<file path="src/rtl/reg_wr_arbiter_pkg.sv">
// rtl/reg_wr_arbiter_pkg.sv - shared types and constants for the register-write arbiter
package reg_wr_arbiter_pkg;

  typedef enum logic [1:0] {
    ST_IDLE    = 2'd0,
    ST_WRITE   = 2'd1,
    ST_RELEASE = 2'd2
  } arb_state_t;

  localparam int N_REQ_DEFAULT   = 6;
  localparam int TIMEOUT_DEFAULT = 255;

  localparam int REQ_SPI     = 0;
  localparam int REQ_TTEHASH = 1;
  localparam int REQ_PORT0   = 2;
  localparam int REQ_PORT1   = 3;
  localparam int REQ_PORT2   = 4;
  localparam int REQ_PORT3   = 5;

  function automatic int idx_width(input int n);
    return (n > 1) ? $clog2(n) : 1;
  endfunction

endpackage

</file>
<file path="src/rtl/reg_wr_arbiter_rr_pick.sv">
// rtl/reg_wr_arbiter_rr_pick.sv - combinational round-robin picker
// Returns the first set req bit searching upward from last_grant+1 with wrap.
module rr_pick
  import reg_wr_arbiter_pkg::*;
#(
  parameter int N_REQ = N_REQ_DEFAULT,
  localparam int IW   = idx_width(N_REQ)
) (
  input  logic [N_REQ-1:0] req,
  input  logic [IW-1:0]    last_grant,
  output logic [IW-1:0]    grant,
  output logic             valid
);

  int          idx;
  logic [IW-1:0] idx_w;

  // Walk from the farthest offset back to the nearest so the nearest hit wins.
  always_comb begin
    grant = '0;
    valid = 1'b0;
    idx   = 0;
    idx_w = '0;
    for (int k = N_REQ; k >= 1; k--) begin
      idx = int'(last_grant) + k;
      if (idx >= N_REQ) idx = idx - N_REQ;
      idx_w = IW'(idx);
      if (req[idx_w]) begin
        grant = idx_w;
        valid = 1'b1;
      end
    end
  end

endmodule

</file>
<file path="src/rtl/reg_wr_arbiter.sv">
// rtl/reg_wr_arbiter.sv - round-robin arbiter for 4-phase register-write requesters
// Grants one requester at a time, issues a one-cycle write strobe, then waits for req release.
module reg_wr_arbiter
  import reg_wr_arbiter_pkg::*;
#(
  parameter int N_REQ   = N_REQ_DEFAULT,
  parameter int TIMEOUT = TIMEOUT_DEFAULT
) (
  input  logic                clk,
  input  logic                rst,
  input  logic [N_REQ-1:0]    req,
  output logic [N_REQ-1:0]    ack,
  input  logic [7*N_REQ-1:0]  addr_in,
  input  logic [16*N_REQ-1:0] din_in,
  output logic                wr,
  output logic [6:0]          addr,
  output logic [15:0]         din,
  output logic                busy,
  output logic                timeout_err,
  output logic [15:0]         wr_count
);

  localparam int IW = idx_width(N_REQ);
  localparam int CW = (TIMEOUT > 1) ? $clog2(TIMEOUT) : 1;
  localparam logic [CW-1:0] CNT_LAST = CW'(TIMEOUT - 1);

  arb_state_t    state;
  logic [IW-1:0] last_grant;
  logic [IW-1:0] pick_idx;
  logic          pick_valid;
  logic [CW-1:0] hold_cnt;

  rr_pick #(.N_REQ(N_REQ)) u_pick (
    .req        (req),
    .last_grant (last_grant),
    .grant      (pick_idx),
    .valid      (pick_valid)
  );

  // last_grant doubles as the index of the requester currently being served.
  always_ff @(posedge clk or posedge rst) begin
    if (rst) begin
      state       <= ST_IDLE;
      ack         <= '0;
      wr          <= 1'b0;
      addr        <= '0;
      din         <= '0;
      busy        <= 1'b0;
      timeout_err <= 1'b0;
      wr_count    <= '0;
      hold_cnt    <= '0;
      last_grant  <= IW'(N_REQ - 1);
    end else begin
      wr <= 1'b0;
      case (state)
        ST_IDLE: begin
          if (pick_valid) begin
            state      <= ST_WRITE;
            busy       <= 1'b1;
            wr         <= 1'b1;
            ack        <= N_REQ'(1) << pick_idx;
            addr       <= addr_in[7*pick_idx +: 7];
            din        <= din_in[16*pick_idx +: 16];
            last_grant <= pick_idx;
            wr_count   <= wr_count + 16'd1;
          end
        end
        ST_WRITE: begin
          state    <= ST_RELEASE;
          hold_cnt <= '0;
        end
        ST_RELEASE: begin
          if (!req[last_grant]) begin
            ack   <= '0;
            busy  <= 1'b0;
            state <= ST_IDLE;
          end else if (hold_cnt == CNT_LAST) begin
            ack         <= '0;
            busy        <= 1'b0;
            timeout_err <= 1'b1;
            state       <= ST_IDLE;
          end else begin
            hold_cnt <= hold_cnt + CW'(1);
          end
        end
        default: begin
          state <= ST_IDLE;
          busy  <= 1'b0;
          ack   <= '0;
        end
      endcase
    end
  end

endmodule
</file>
<file path="config.mk">
export PLATFORM = ihp-sg13g2
export DESIGN_NAME = reg_wr_arbiter
export DESIGN_NICKNAME = d
export VERILOG_FILES = /design/src/rtl/reg_wr_arbiter_pkg.sv /design/src/rtl/reg_wr_arbiter_rr_pick.sv /design/src/rtl/reg_wr_arbiter.sv
export SDC_FILE = /design/constraint.sdc
export NUM_CORES = 1
export LEC_CHECK = 0
export ABC_AREA = 1
export BUFFER_PORTS_ARGS = -buffer_cell sg13g2_buf_4
export CORE_MARGIN = 17
export CORE_UTILIZATION = 57
export DETAILED_ROUTE_END_ITERATION = 7
export GPL_TIMING_DRIVEN = 0
export HOLD_SLACK_MARGIN = 0.02
export PLACE_DENSITY = 0.91
export REMOVE_ABC_BUFFERS = 1
export SYNTH_ARGS = -nofsm -noshare
export SYNTH_HDL_FRONTEND = slang
export SYNTH_SLANG_ARGS = --single-unit
</file>
<file path="constraint.sdc">
create_clock -name clk -period 3 [get_ports clk]
set_clock_uncertainty 0.15 [all_clocks]
set_input_delay 0 -clock clk [delete_from_list [all_inputs] [get_ports clk]]
set_output_delay 0 -clock clk [all_outputs]
set_load 0.02 [all_outputs]
</file>
==> summary.md, run 1 <==
| Metric | Value |
|---|---|
| Worst endpoint type | register input |
| Die W | ~160 µm |
| Run Error | [ERROR DPL-0033] detailed placement checks failed during check placement. |
| Fail Step | global routing |
| Die Height | 158.0 µm |
| Row cnt | 32 |
| Clk sink count | slightly above 60 |
| Flops & latches, synth | 61 |
| Most area-consuming cells after synthesis | dfrbpq_1 (34%), nand2_1 (17%), nor2b_1 (7.4%) |
| Worst setup endpoint GRT | din[14]$_DFFE_PP0P_/D |
| Synth Warn # | 1 |
| Count of cell types in the netlist | 29 |
| Initial core utilization | 0.5869 |
| Most instantiated library cell after synthesis | nand2_1 |
| Post-synth top cells | nand2_1 (204), nor2_1 (81), nor2b_1 (71) |
| Run status | aborted with a tool error |
| Synthesized area | slightly below 9000 µm² |
| Dpl cells | around 930 |
| Top FF cell, synth | dfrbpq_1 |
| H-tree Lvls | 4 |
| Antenna violations before repair | 0 |
| CTS max path bufs | 2 |
| Num CTS Buffers | 17 |
| Port-buffer cells | 193 |
| Synthesized area per cell | ~12 µm² |
| Top cell type by total area after synthesis | dfrbpq_1 |
| Cell count after synthesis | around 710 |
| Yosys top cell area share | 0.3412 |
| # IOs | around 190 |
| DPL Wire Length | 21.35 mm |
| Largest net degree at the start of global routing | 17 |
| Placer Congestion | ~0.63 |
| Sequential fraction of the synthesis area | 0.3412 |
| Clk root buf | buf_4 |
| Placed Area | 11550 µm² |
-- cell families after synthesis --
family                    synth area share
and+or+nand+nor                     0.4922
buffers and inverters              0.09675
xor gates and xnor gates           0.02486
DFF                                 0.3412
AOI/OAI and AO/OA                  0.04494
-- timing repair --
action                     CTS
setup buffers                4
cloned                       0
setup endpoints to repair   29
hold endpoints to repair    23
hold buffers               138
resized for setup           19
pin swaps                    0
-- metrics by stage --
step | util | hold slack [ps] | setup WS [ps]
3_3_place_gp | 0.7383 | 83.52 | -1486
2_1_floorplan | - | 41.80 | -268.0
3_5_place_dp | 0.7743 | 91.79 | -626.3
4_1_cts | 0.9577 | 68.25 | 39.38
==> inputs of run 2 (changes only) <==
--- a/config.mk
+++ b/config.mk
@@ -8,11 +8,10 @@
 export ABC_AREA = 1
 export BUFFER_PORTS_ARGS = -buffer_cell sg13g2_buf_4
 export CORE_MARGIN = 17
-export CORE_UTILIZATION = 57
+export CORE_UTILIZATION = 40
 export DETAILED_ROUTE_END_ITERATION = 7
 export GPL_TIMING_DRIVEN = 0
-export HOLD_SLACK_MARGIN = 0.02
-export PLACE_DENSITY = 0.91
+export PLACE_DENSITY_LB_ADDON = 0.15
 export REMOVE_ABC_BUFFERS = 1
 export SYNTH_ARGS = -nofsm -noshare
 export SYNTH_HDL_FRONTEND = slang
==> run 2 against run 1 <==
  * Synthesized cell count unchanged
  * Synthesized area unchanged
  * The flow now finishes, with violations (max-fanout violations)
==> summary.md, run 2 <==
| Metric | Value |
|---|---|
| Run status | finished, violations left |
| Failing checks | max-fanout violations |
| Min Clock Period, post-route | between 2000 and 3000 ps |
| Post-DRT Antenna Nets | 0 |
| Max Freq | ~360 MHz |
| Sequential fraction of the synthesis area | 0.3412 |
| Row cnt | 38 |
| Top delay family on crit path | buffers and inverters |
| Antenna violations before repair | 0 |
| Worst path most repeated cell | buf_4 |
| Starting DRT DRC Count | around 440 |
| DPL Wire Length | 20.86 mm |
| Post-route setup TNS | 0 ps |
| CP peak stage delay | approximately 210 ps |
| CP Data Required Time | 3020 ps |
| Biggest regs | din (16), wr_count (16), hold_cnt (8) |
| Synthesized area | a little under 9000 µm² |
| Synth Warn # | 1 |
| Final setup fails | 0 |
| # IOs | approximately 190 |
| DRC | 0 |
| Most common cell after layout, fill and taps aside | nand2_1 |
| CP endpoint kind | flop |
| Yosys top cell area share | 0.3412 |
| Fraction of layout cells with a size suffix above 1 | 0.2868 |
| All-Layer GR Usage | 0.1266 |
| Number of tapcells | 0 |
| WS Path Type | flop to flop |
| Die area | about 33000 µm² |
| Num CTS Buffers | 17 |
| H-tree Lvls | 4 |
| Fin. max-slew vios | 0 |
| Slowest-stage cell, CP | dfrbpq_2 |
| DR WL/cell | 28.31 µm |
| Worst Setup Start Kind | flop |
| Relative slew slack | 0.8686 |
| Synthesized area per cell | approximately 12 µm² |
| Fin crit share | 0.9236 |
| Most instantiated library cell after synthesis | nand2_1 |
| Global route overflow | 0 |
| Slew @ Worst Pin | ~330 ps |
| Count of cell types in the netlist | 29 |
| Top FF cell, synth | dfrbpq_1 |
| Hold Crit Class | input pin to flop |
| CP bufs+invs | 12 |
| Cell count after synthesis | ~710 |
| Post-synth top cells | nand2_1 (204), nor2_1 (81), nor2b_1 (71) |
| Area Growth Syn to Fin | 67.95% |
| Port-buffer cells | approximately 190 |
| Final hold vios | 0 |
| Worst Path Max Fanout | 8 |
| DRT Wirelength | 31.00 mm |
| Die Height | around 180 µm |
| Top cell type by total area after synthesis | dfrbpq_1 |
| Die W | around 180 µm |
| Clock-pin slew on the worst setup and hold paths | around 30 ps |
| Core footprint | about 21000 µm² |
| Flops & latches, synth | 61 |
| Vias in the first global route | roughly 6400 |
| First-pass GRT wire length | 47.22 mm |
| Clk root buf | buf_8 |
| Worst-Skew Late Latency | 290 ps |
| Critical path, cell by cell | buf_4 -> inv_8 -> nand2_2 -> nand2_2 -> nand2_2 -> nand3_1 -> buf_1 -> buf_4 -> a21oi_2 -> nor2_2 -> nand3_1 -> o21ai_1 -> buf_4 -> nor2_2 -> buf_1 -> buf_2 -> buf_2 -> inv_4 -> buf_1 -> buf_4 -> buf_2 -> nor2_2 -> nand2_1 -> nand2_1 |
| Commonest cells after routing, fill and taps aside | nand2_1 (204), buf_4 (203), dlygate4sd3_1 (139), nor2_1 (81), nor2b_1 (70) |
| Antenna diodes | 0 |
| 1st-pass router iterations | 4 |
| Most area-consuming cells after synthesis | dfrbpq_1 (34%), nand2_1 (17%), nor2b_1 (7.4%) |
| Placer Congestion | ~0.61 |
| R2R setup slack | around 230 ps |
| Number of nets in the layout | roughly 1200 |
| Vias | 6306 |
| WP data arrival | 2790 ps |
| Largest net degree at the start of global routing | 17 |
| Vias per cell | 5.759 |
| CTS max path bufs | 2 |
| Clk sink count | a little over 60 |
| Max-fanout violation count | 1 |
| Max-cap violations | 0 |
| Initial core utilization | 0.4138 |
| CTS tree | done |
## run 2: cell counts after synthesis
Identical to the previous run, type by type.
## run 2: logic make-up after synthesis
kind of cell	Yosys count	share of synthesized area
and+or+nand+nor	501	0.4922
xor gates and xnor gates	15	0.02486
buffers and inverters	91	0.09675
AOI/OAI and AO/OA	40	0.04494
DFF	61	0.3412
## run 2: final cells by class
type                            count  area (µm²)
Multi-Input combinational cell    556        4926
Clock inverter                      3       16.33
Sequential cell                    61        2990
Timing Repair Buffer              408        5723
Fill cell                         944        6457
Clock buffer                       17       749.3
Inverter                           50       304.8
## run 2: worst paths after layout
check / startpoint / end / cells after the start
setup / recovery: last_grant[0] / addr[0] / 24
hold / removal: req[1] / timeout_err / 8
setup reg to reg: last_grant[0] / addr[0] / 24
hold reg to reg: timeout_err / timeout_err / 1
max in group asynchronous: rst / state[1] / 7
min in group asynchronous: rst / din[5] / 4
## run 2: layer usage
metal | vias to the layer above | routed length [µm] | GRT usage
Metal3 | 371 | 12620 | 0.1814
Metal1 | 3050 | - | -
Metal4 | 0 | 2559 | 0.01558
Metal5 | - | 0 | 0
Metal2 | 2885 | 15820 | 0.3289
## run 2: worst reg2reg max path, stage delays in order, from the launching register on
cell and delay [ps]:
dfrbpq_2 210, buf_4 120, inv_8 30, nand2_2 70, nand2_2 50, nand2_2 60, nand3_1 40, buf_1 130
buf_4 150, a21oi_2 80, nor2_2 90, nand3_1 100, o21ai_1 150, buf_4 150, nor2_2 40, buf_1 100
buf_2 130, buf_2 150, inv_4 40, buf_1 120, buf_4 160, buf_2 160, nor2_2 60, nand2_1 40
nand2_1 50
## run 2: per-stage QoR
stage / setup slack, ps / area (µm²) / utilization / std cells / hold WS, ps
after floorplan: -268.0 / 8216 / - / 667 / 41.80
after global placement: -1666 / 11020 / 0.5205 / 860 / 83.46
after detailed placement: -422.6 / 11560 / 0.5462 / 935 / 84.21
after CTS: 15.08 / 14630 / 0.6912 / 1092 / 112.8
after global routing: -17.00 / 14710 / 0.6949 / 1095 / 150.1
final: 229.2 / 14710 / 0.6949 / 1095 / 109.0
## run 2: timing repair
item	CTS	global route
endpoints found under the hold margin	28	0
endpoints found under the setup margin	26	27
setup buffers	0	5
hold buffers	139	0
resized for setup	20	15
cloned	0	0
pin swaps	0	3
Power of run 2 is not shown: default switching activity piles up to over one toggle a cycle in this logic, so the estimate is an artifact.
==> inputs of run 3 (changes only) <==
--- a/config.mk
+++ b/config.mk
@@ -15,4 +15,5 @@
 export REMOVE_ABC_BUFFERS = 1
 export SYNTH_ARGS = -nofsm -noshare
 export SYNTH_HDL_FRONTEND = slang
+export SYNTH_HIERARCHICAL = 1
 export SYNTH_SLANG_ARGS = --single-unit
==> run 3 against run 2 <==
  * Hold slack lost 88 ps
  * Worst setup slack gained 4.2 ps
  * The flow still finishes with violations (max-fanout violations)
  * Critical path depth shrank 3
  * Sequential share of layout area grew 3.1 points
  * Critical endpoint is now din[14]
  * Fmax grew 0.15%
  * Highest routed layer is now Metal5
==> summary.md, run 3 <==
| Metric | Value |
|---|---|
| CTS max path bufs | 2 |
| Max Freq | approximately 360 MHz |
| Die W | 167.0 µm |
| Final setup fails | 0 |
| Yosys top cell area share | 0.4227 |
| Fraction of layout cells with a size suffix above 1 | 0.2914 |
| Post-synth top cells | nand2_1 (97), dfrbpq_1 (61), inv_1 (49) |
| Mux contribution to synthesized area | 0.05903 |
| Max-fanout violation count | 1 |
| DRT Wirelength | 28.80 mm |
| Min Clock Period, post-route | ~2800 ps |
| Most common cell after layout, fill and taps aside | buf_4 |
| H-tree Lvls | 4 |
| Fin crit share | 0.9222 |
| Port-buffer cells | 193 |
| 1st-pass router iterations | 5 |
| CTS tree | done |
| Pre-CTS WS | between 15 and 20 ps |
| Worst Setup Start Kind | flop |
| Layout Utilization | 0.7489 |
| Placer Congestion | roughly 0.64 |
| Vias per cell | between 6 and 7 |
| WHS | slightly above 20 ps |
| Synthesized area per cell | 14.23 µm² |
| Core footprint | ~17000 µm² |
| Relative slew slack | 0.8886 |
| Failing checks | max-fanout violations |
| Worst Path Max Fanout | 8 |
| Vias in the first global route | ~5500 |
| Main combinational cell family by area after synthesis | simple AND/OR/NAND/NOR gates |
| Run status | finished, violations left |
| Die area | roughly 28000 µm² |
| Starting DRT DRC Count | roughly 590 |
| Post-synthesis simple-gate area fraction | 0.2254 |
| WP data arrival | ~2800 ps |
| Worst-Skew Late Latency | between 300 and 400 ps |
| Synthesized area | between 7000 and 8000 µm² |
| Post-DRT Antenna Nets | 0 |
| Num CTS Buffers | 17 |
| Antenna violations before repair | 0 |
| Biggest regs | din (16), wr_count (16), hold_cnt (8) |
| Post-synthesis compound-gate area fraction | 0.2030 |
| Row cnt | 34 |
| RSZ-0062 raised after global routing | false |
| Die Height | 167.0 µm |
| Clock-pin slew on the worst setup and hold paths | 30 ps |
| DR WL/cell | 32.91 µm |
| All-Layer GR Usage | 0.1392 |
| Placed Area | ~10000 µm² |
| # IOs | about 190 |
| Number of tapcells | 0 |
| Top cell type by total area after synthesis | dfrbpq_1 |
| Synth Warn # | 4 |
| DRC | 0 |
| Final hold vios | 0 |
| Commonest cells after routing, fill and taps aside | buf_4 (195), dlygate4sd3_1 (138), nand2_1 (97), dfrbpq_1 (61), inv_1 (52) |
| Cell count after synthesis | roughly 500 |
| Top FF cell, synth | dfrbpq_1 |
| Hold Crit Class | input pin to flop |
| Post-synthesis xor/xnor area fraction | 0.02053 |
| Fin. max-slew vios | 0 |
| Most instantiated library cell after synthesis | nand2_1 |
| Initial core utilization | 0.4153 |
| Area Growth Syn to Fin | 80.34% |
| Flops & latches, synth | 61 |
| Clk sink count | between 60 and 70 |
| CP Data Required Time | between 3000 and 4000 ps |
| Antenna diodes | 0 |
| Vias | between 5000 and 6000 |
| Clk root buf | buf_4 |
| CP endpoint kind | flop |
| First-pass GRT wire length | around 43 mm |
| Sequential fraction of the synthesis area | 0.4227 |
| Count of cell types in the netlist | 28 |
| Slew @ Worst Pin | roughly 280 ps |
| Most area-consuming cells after synthesis | dfrbpq_1 (42%), nand2_1 (10%), a22oi_1 (7.2%) |
| Global route overflow | 0 |
| Post-Layout Inst Area | 12750 µm² |
| WS Path Type | flop to flop |
| DPL Wire Length | 17.96 mm |
| Final worst-path setup slack | around 230 ps |
| Largest net degree at the start of global routing | 17 |
| Number of nets in the layout | 1020 |
| Max-cap violations | 0 |
## run 3: metal layers
| metal | wire (µm) | up-vias | track usage | part of all wire |
|---|---|---|---|---|
| Metal5 | 22 | - | 0 | 0.00076 |
| Metal4 | 2890 | 4 | 0.02121 | 0.10 |
| Metal3 | 11680 | 365 | 0.1965 | 0.41 |
| Metal2 | 14200 | 2561 | 0.3626 | 0.49 |
| Metal1 | - | 2537 | - | - |
## run 3: logic make-up after synthesis
logic type	Yosys count
xor gates and xnor gates	10
and+or+nand+nor	192
DFF	61
AOI/OAI and AO/OA	134
muxes	23
buffers and inverters	77
## run 3: cell type report
type,instances,area (µm²)
clock inverters,3,16.33
inverters,52,292.1
multi-input cells,359,3596
clock buffers,17,391.9
fillers,643,4275
repair buffers,383,5467
flip-flops and latches,61,2988
## run 3: critical path, cell delays in order, from the launching register on
cell,delay [ps]
dfrbpq_1,220
inv_1,90
buf_2,150
buf_2,140
inv_1,80
nand2_1,50
nand2_1,120
nand3_1,80
nand2_2,60
nand2_2,50
nand2_1,90
nand2_1,50
a21oi_1,60
o21ai_1,100
nand2_1,140
nor2_1,130
buf_1,170
buf_2,170
buf_2,160
a221oi_1,120
a22oi_1,130
mux2_1,140
## run 3: path summary, 6_finish.rpt
check                                   start          end  slack (ps)  depth (start not counted)
worst max-delay path            last_grant[0]      din[14]         230                         21
worst min-delay path                   req[3]  timeout_err          20                          8
min in group asynchronous                 rst      din[11]         340                          4
worst min register to register    timeout_err  timeout_err         140                          1
worst max register to register  last_grant[0]      din[14]         230                         21
max in group asynchronous                 rst     state[0]        1770                          6
## run 3: what timing repair did
item,CTS,global route
setup endpoints to repair,1,25
hold buffers,138,0
pin swaps,0,0
setup buffers,0,0
endpoints found under the hold margin,29,0
resized for setup,1,17
## run 3: through the flow
stage / TNS (ps) / instances
final: 0 / 875
after global routing: 0 / 875
after CTS: 0 / 877
after detailed placement: 0 / 719
after global placement: -17400 / 665
after floorplan: 0 / 472
Power of run 3 is left out for the same reason.
==> inputs of run 4 (changes only) <==
--- a/config.mk
+++ b/config.mk
@@ -8,7 +8,7 @@
 export ABC_AREA = 1
 export BUFFER_PORTS_ARGS = -buffer_cell sg13g2_buf_4
 export CORE_MARGIN = 17
-export CORE_UTILIZATION = 40
+export CORE_UTILIZATION = 35
 export DETAILED_ROUTE_END_ITERATION = 7
 export GPL_TIMING_DRIVEN = 0
 export PLACE_DENSITY_LB_ADDON = 0.15
==> run 4 against run 3 <==
  * The flow still finishes with violations (max-fanout violations)
  * Sequential share of layout area decreased by 0.39 points
  * Fmax increased by 0.78%
  * Critical path type unchanged
  * Via count decreased by 4.8%
  * Die area increased by 11%
  * Register-to-register slack improved by 20 ps
  * Cell count decreased by 0.91%
==> summary.md, run 4 (same netlist as run 3, synthesis figures left out) <==
| Metric | Value |
|---|---|
| H-tree Lvls | 4 |
| Num CTS Buffers | 17 |
| CP peak stage delay | around 420 ps |
| Fin crit share | 0.9150 |
| Clk root buf | buf_8 |
| # IOs | around 190 |
| Slew @ Worst Pin | approximately 270 ps |
| Top delay family on crit path | buffers and inverters |
| CP endpoint kind | flop |
| Die Height | between 150 and 200 µm |
| Metal3 WL | about 11 mm |
| Placer Congestion | between 0.6 and 0.7 |
| Core footprint | between 15000 and 20000 µm² |
| DPL Wire Length | approximately 18 mm |
| 1st-pass router iterations | 4 |
| Die area | approximately 31000 µm² |
| Area Growth Syn to Fin | 83.40% |
| WS Path Type | flop to flop |
| Post-DRT Antenna Nets | 0 |
| Min Clock Period, post-route | around 2700 ps |
| Max Freq | 364.3 MHz |
| Antenna violations before repair | 0 |
| Global route overflow | 0 |
| Fin. max-slew vios | 0 |
| Clk sink count | 61 |
| Port-buffer cells | around 190 |
| All-Layer GR Usage | 0.1153 |
| Starting DRT DRC Count | approximately 300 |
| First-pass GRT wire length | slightly below 40 mm |
| Antenna diodes | 0 |
| Vias in the first global route | about 5400 |
| Most common cell after layout, fill and taps aside | buf_4 |
| DR WL/cell | slightly above 30 µm |
| Slowest-stage cell, CP | dlygate4sd3_1 |
| Biggest regs | din (16), wr_count (16), hold_cnt (8) |
| Max-cap violations | 0 |
| DRC | 0 |
| Worst Setup Start Kind | flop |
| Worst path most repeated cell | nand2_1 |
| WL Metal4 | 1.868 mm |
| Worst-Skew Late Latency | about 290 ps |
| Vias per cell | 6.000 |
| CTS max path bufs | 2 |
| Relative slew slack | 0.8943 |
| Hold Crit Class | input pin to async pin |
| Largest net degree at the start of global routing | 17 |
| Number of nets in the layout | 1012 |
| Max-fanout violation count | 1 |
| Vias | roughly 5200 |
| Initial core utilization | 0.3570 |
| DRT Wirelength | 26.23 mm |
| WHS | approximately 6.4 ps |
| Final hold vios | 0 |
| Number of tapcells | 0 |
| Final setup fails | 0 |
| CP bufs+invs | 6 |
| Routed Metal2 length | 13.12 mm |
| Critical path, cell by cell | inv_2 -> buf_4 -> inv_1 -> nand2_1 -> nand2_1 -> nand3_1 -> nand2_2 -> nand2_2 -> nand2_1 -> nand2_1 -> a21oi_1 -> o21ai_1 -> nand2_1 -> nor2_1 -> buf_2 -> buf_2 -> a221oi_1 -> dlygate4sd3_1 -> a22oi_1 -> mux2_1 |
| Row cnt | 37 |
| Post-CTS Setup Inserts | 0 |
| RSZ-0062 raised after global routing | false |
| Die W | roughly 180 µm |
| Fraction of layout cells with a size suffix above 1 | 0.2930 |
| CTS tree | done |
| Failing checks | max-fanout violations |
| Run status | finished, violations left |
| CP Data Required Time | between 3000 and 4000 ps |
| Clock-pin slew on the worst setup and hold paths | around 30 ps |
| Worst Path Max Fanout | 8 |
| Commonest cells after routing, fill and taps aside | buf_4 (195), dlygate4sd3_1 (128), nand2_1 (97), dfrbpq_1 (61), inv_1 (51) |
| WP data arrival | 2760 ps |
[run 4: cell count changes in the layout (fill, tap and decap cells not counted), sizes merged]
| cell | delta |
|---|---|
| dlygate4sd3 | -10 |
| buf | +2 |
[run 4: layer usage]
| metal | GRT usage | part of all wire | vias to the layer above |
|---|---|---|---|
| Metal5 | 0 | 0.000076 | - |
| Metal4 | 0.01079 | 0.071 | 2 |
| Metal3 | 0.1767 | 0.43 | 261 |
| Metal2 | 0.2877 | 0.50 | 2415 |
| Metal1 | - | - | 2524 |
[run 4: stage by stage]
step                      utilization  instance area (µm²)  setup TNS, ps  setup WS [ps]  cells
after floorplan                     -                 6873              0          139.7    472
after global placement         0.4885                 9674         -18070         -740.5    665
final                          0.6548                12970              0          254.9    867
after CTS                      0.6532                12940              0          13.13    869
after global routing           0.6548                12970              0          36.25    867
after detailed placement       0.5090                10080              0          234.8    721
[run 4: worst register-to-register path, delay by kind of cell (launching register included)]
family | cells | stage delay (ps)
buf+inv | 6 | 1040
mux | 1 | 110
flops | 1 | 220
simple gates | 9 | 740
compound gates | 4 | 380
[run 4: final timing paths]
| check | from | to | cells past startpoint | slack, ps |
|---|---|---|---|---|
| max | last_grant[0] | din[13] | 20 | 250 |
| min | rst | din[9] | 3 | 6 |
| max reg2reg | last_grant[0] | din[13] | 20 | 250 |
| min reg2reg | wr_count[15] | wr_count[15] | 1 | 140 |
| max in group asynchronous | rst | ack[3] | 5 | 2110 |
| min in group clk | req[1] | hold_cnt[0] | 7 | 20 |
[run 4: layout make-up]
class                           instances  area (µm²)
Clock inverter                          3       16.33
Clock buffer                           17       749.3
Sequential cell                        61        2988
Inverter                               52       293.9
Timing Repair Buffer                  375        5318
Multi-Input combinational cell        359        3602
Fill cell                             885        6837
[run 4: repair_timing]
action	CTS	global route
endpoints found under the setup margin	0	22
hold buffers	128	0
endpoints found under the hold margin	26	0
resized for setup	0	18
Power of run 4 is left out for the same reason.
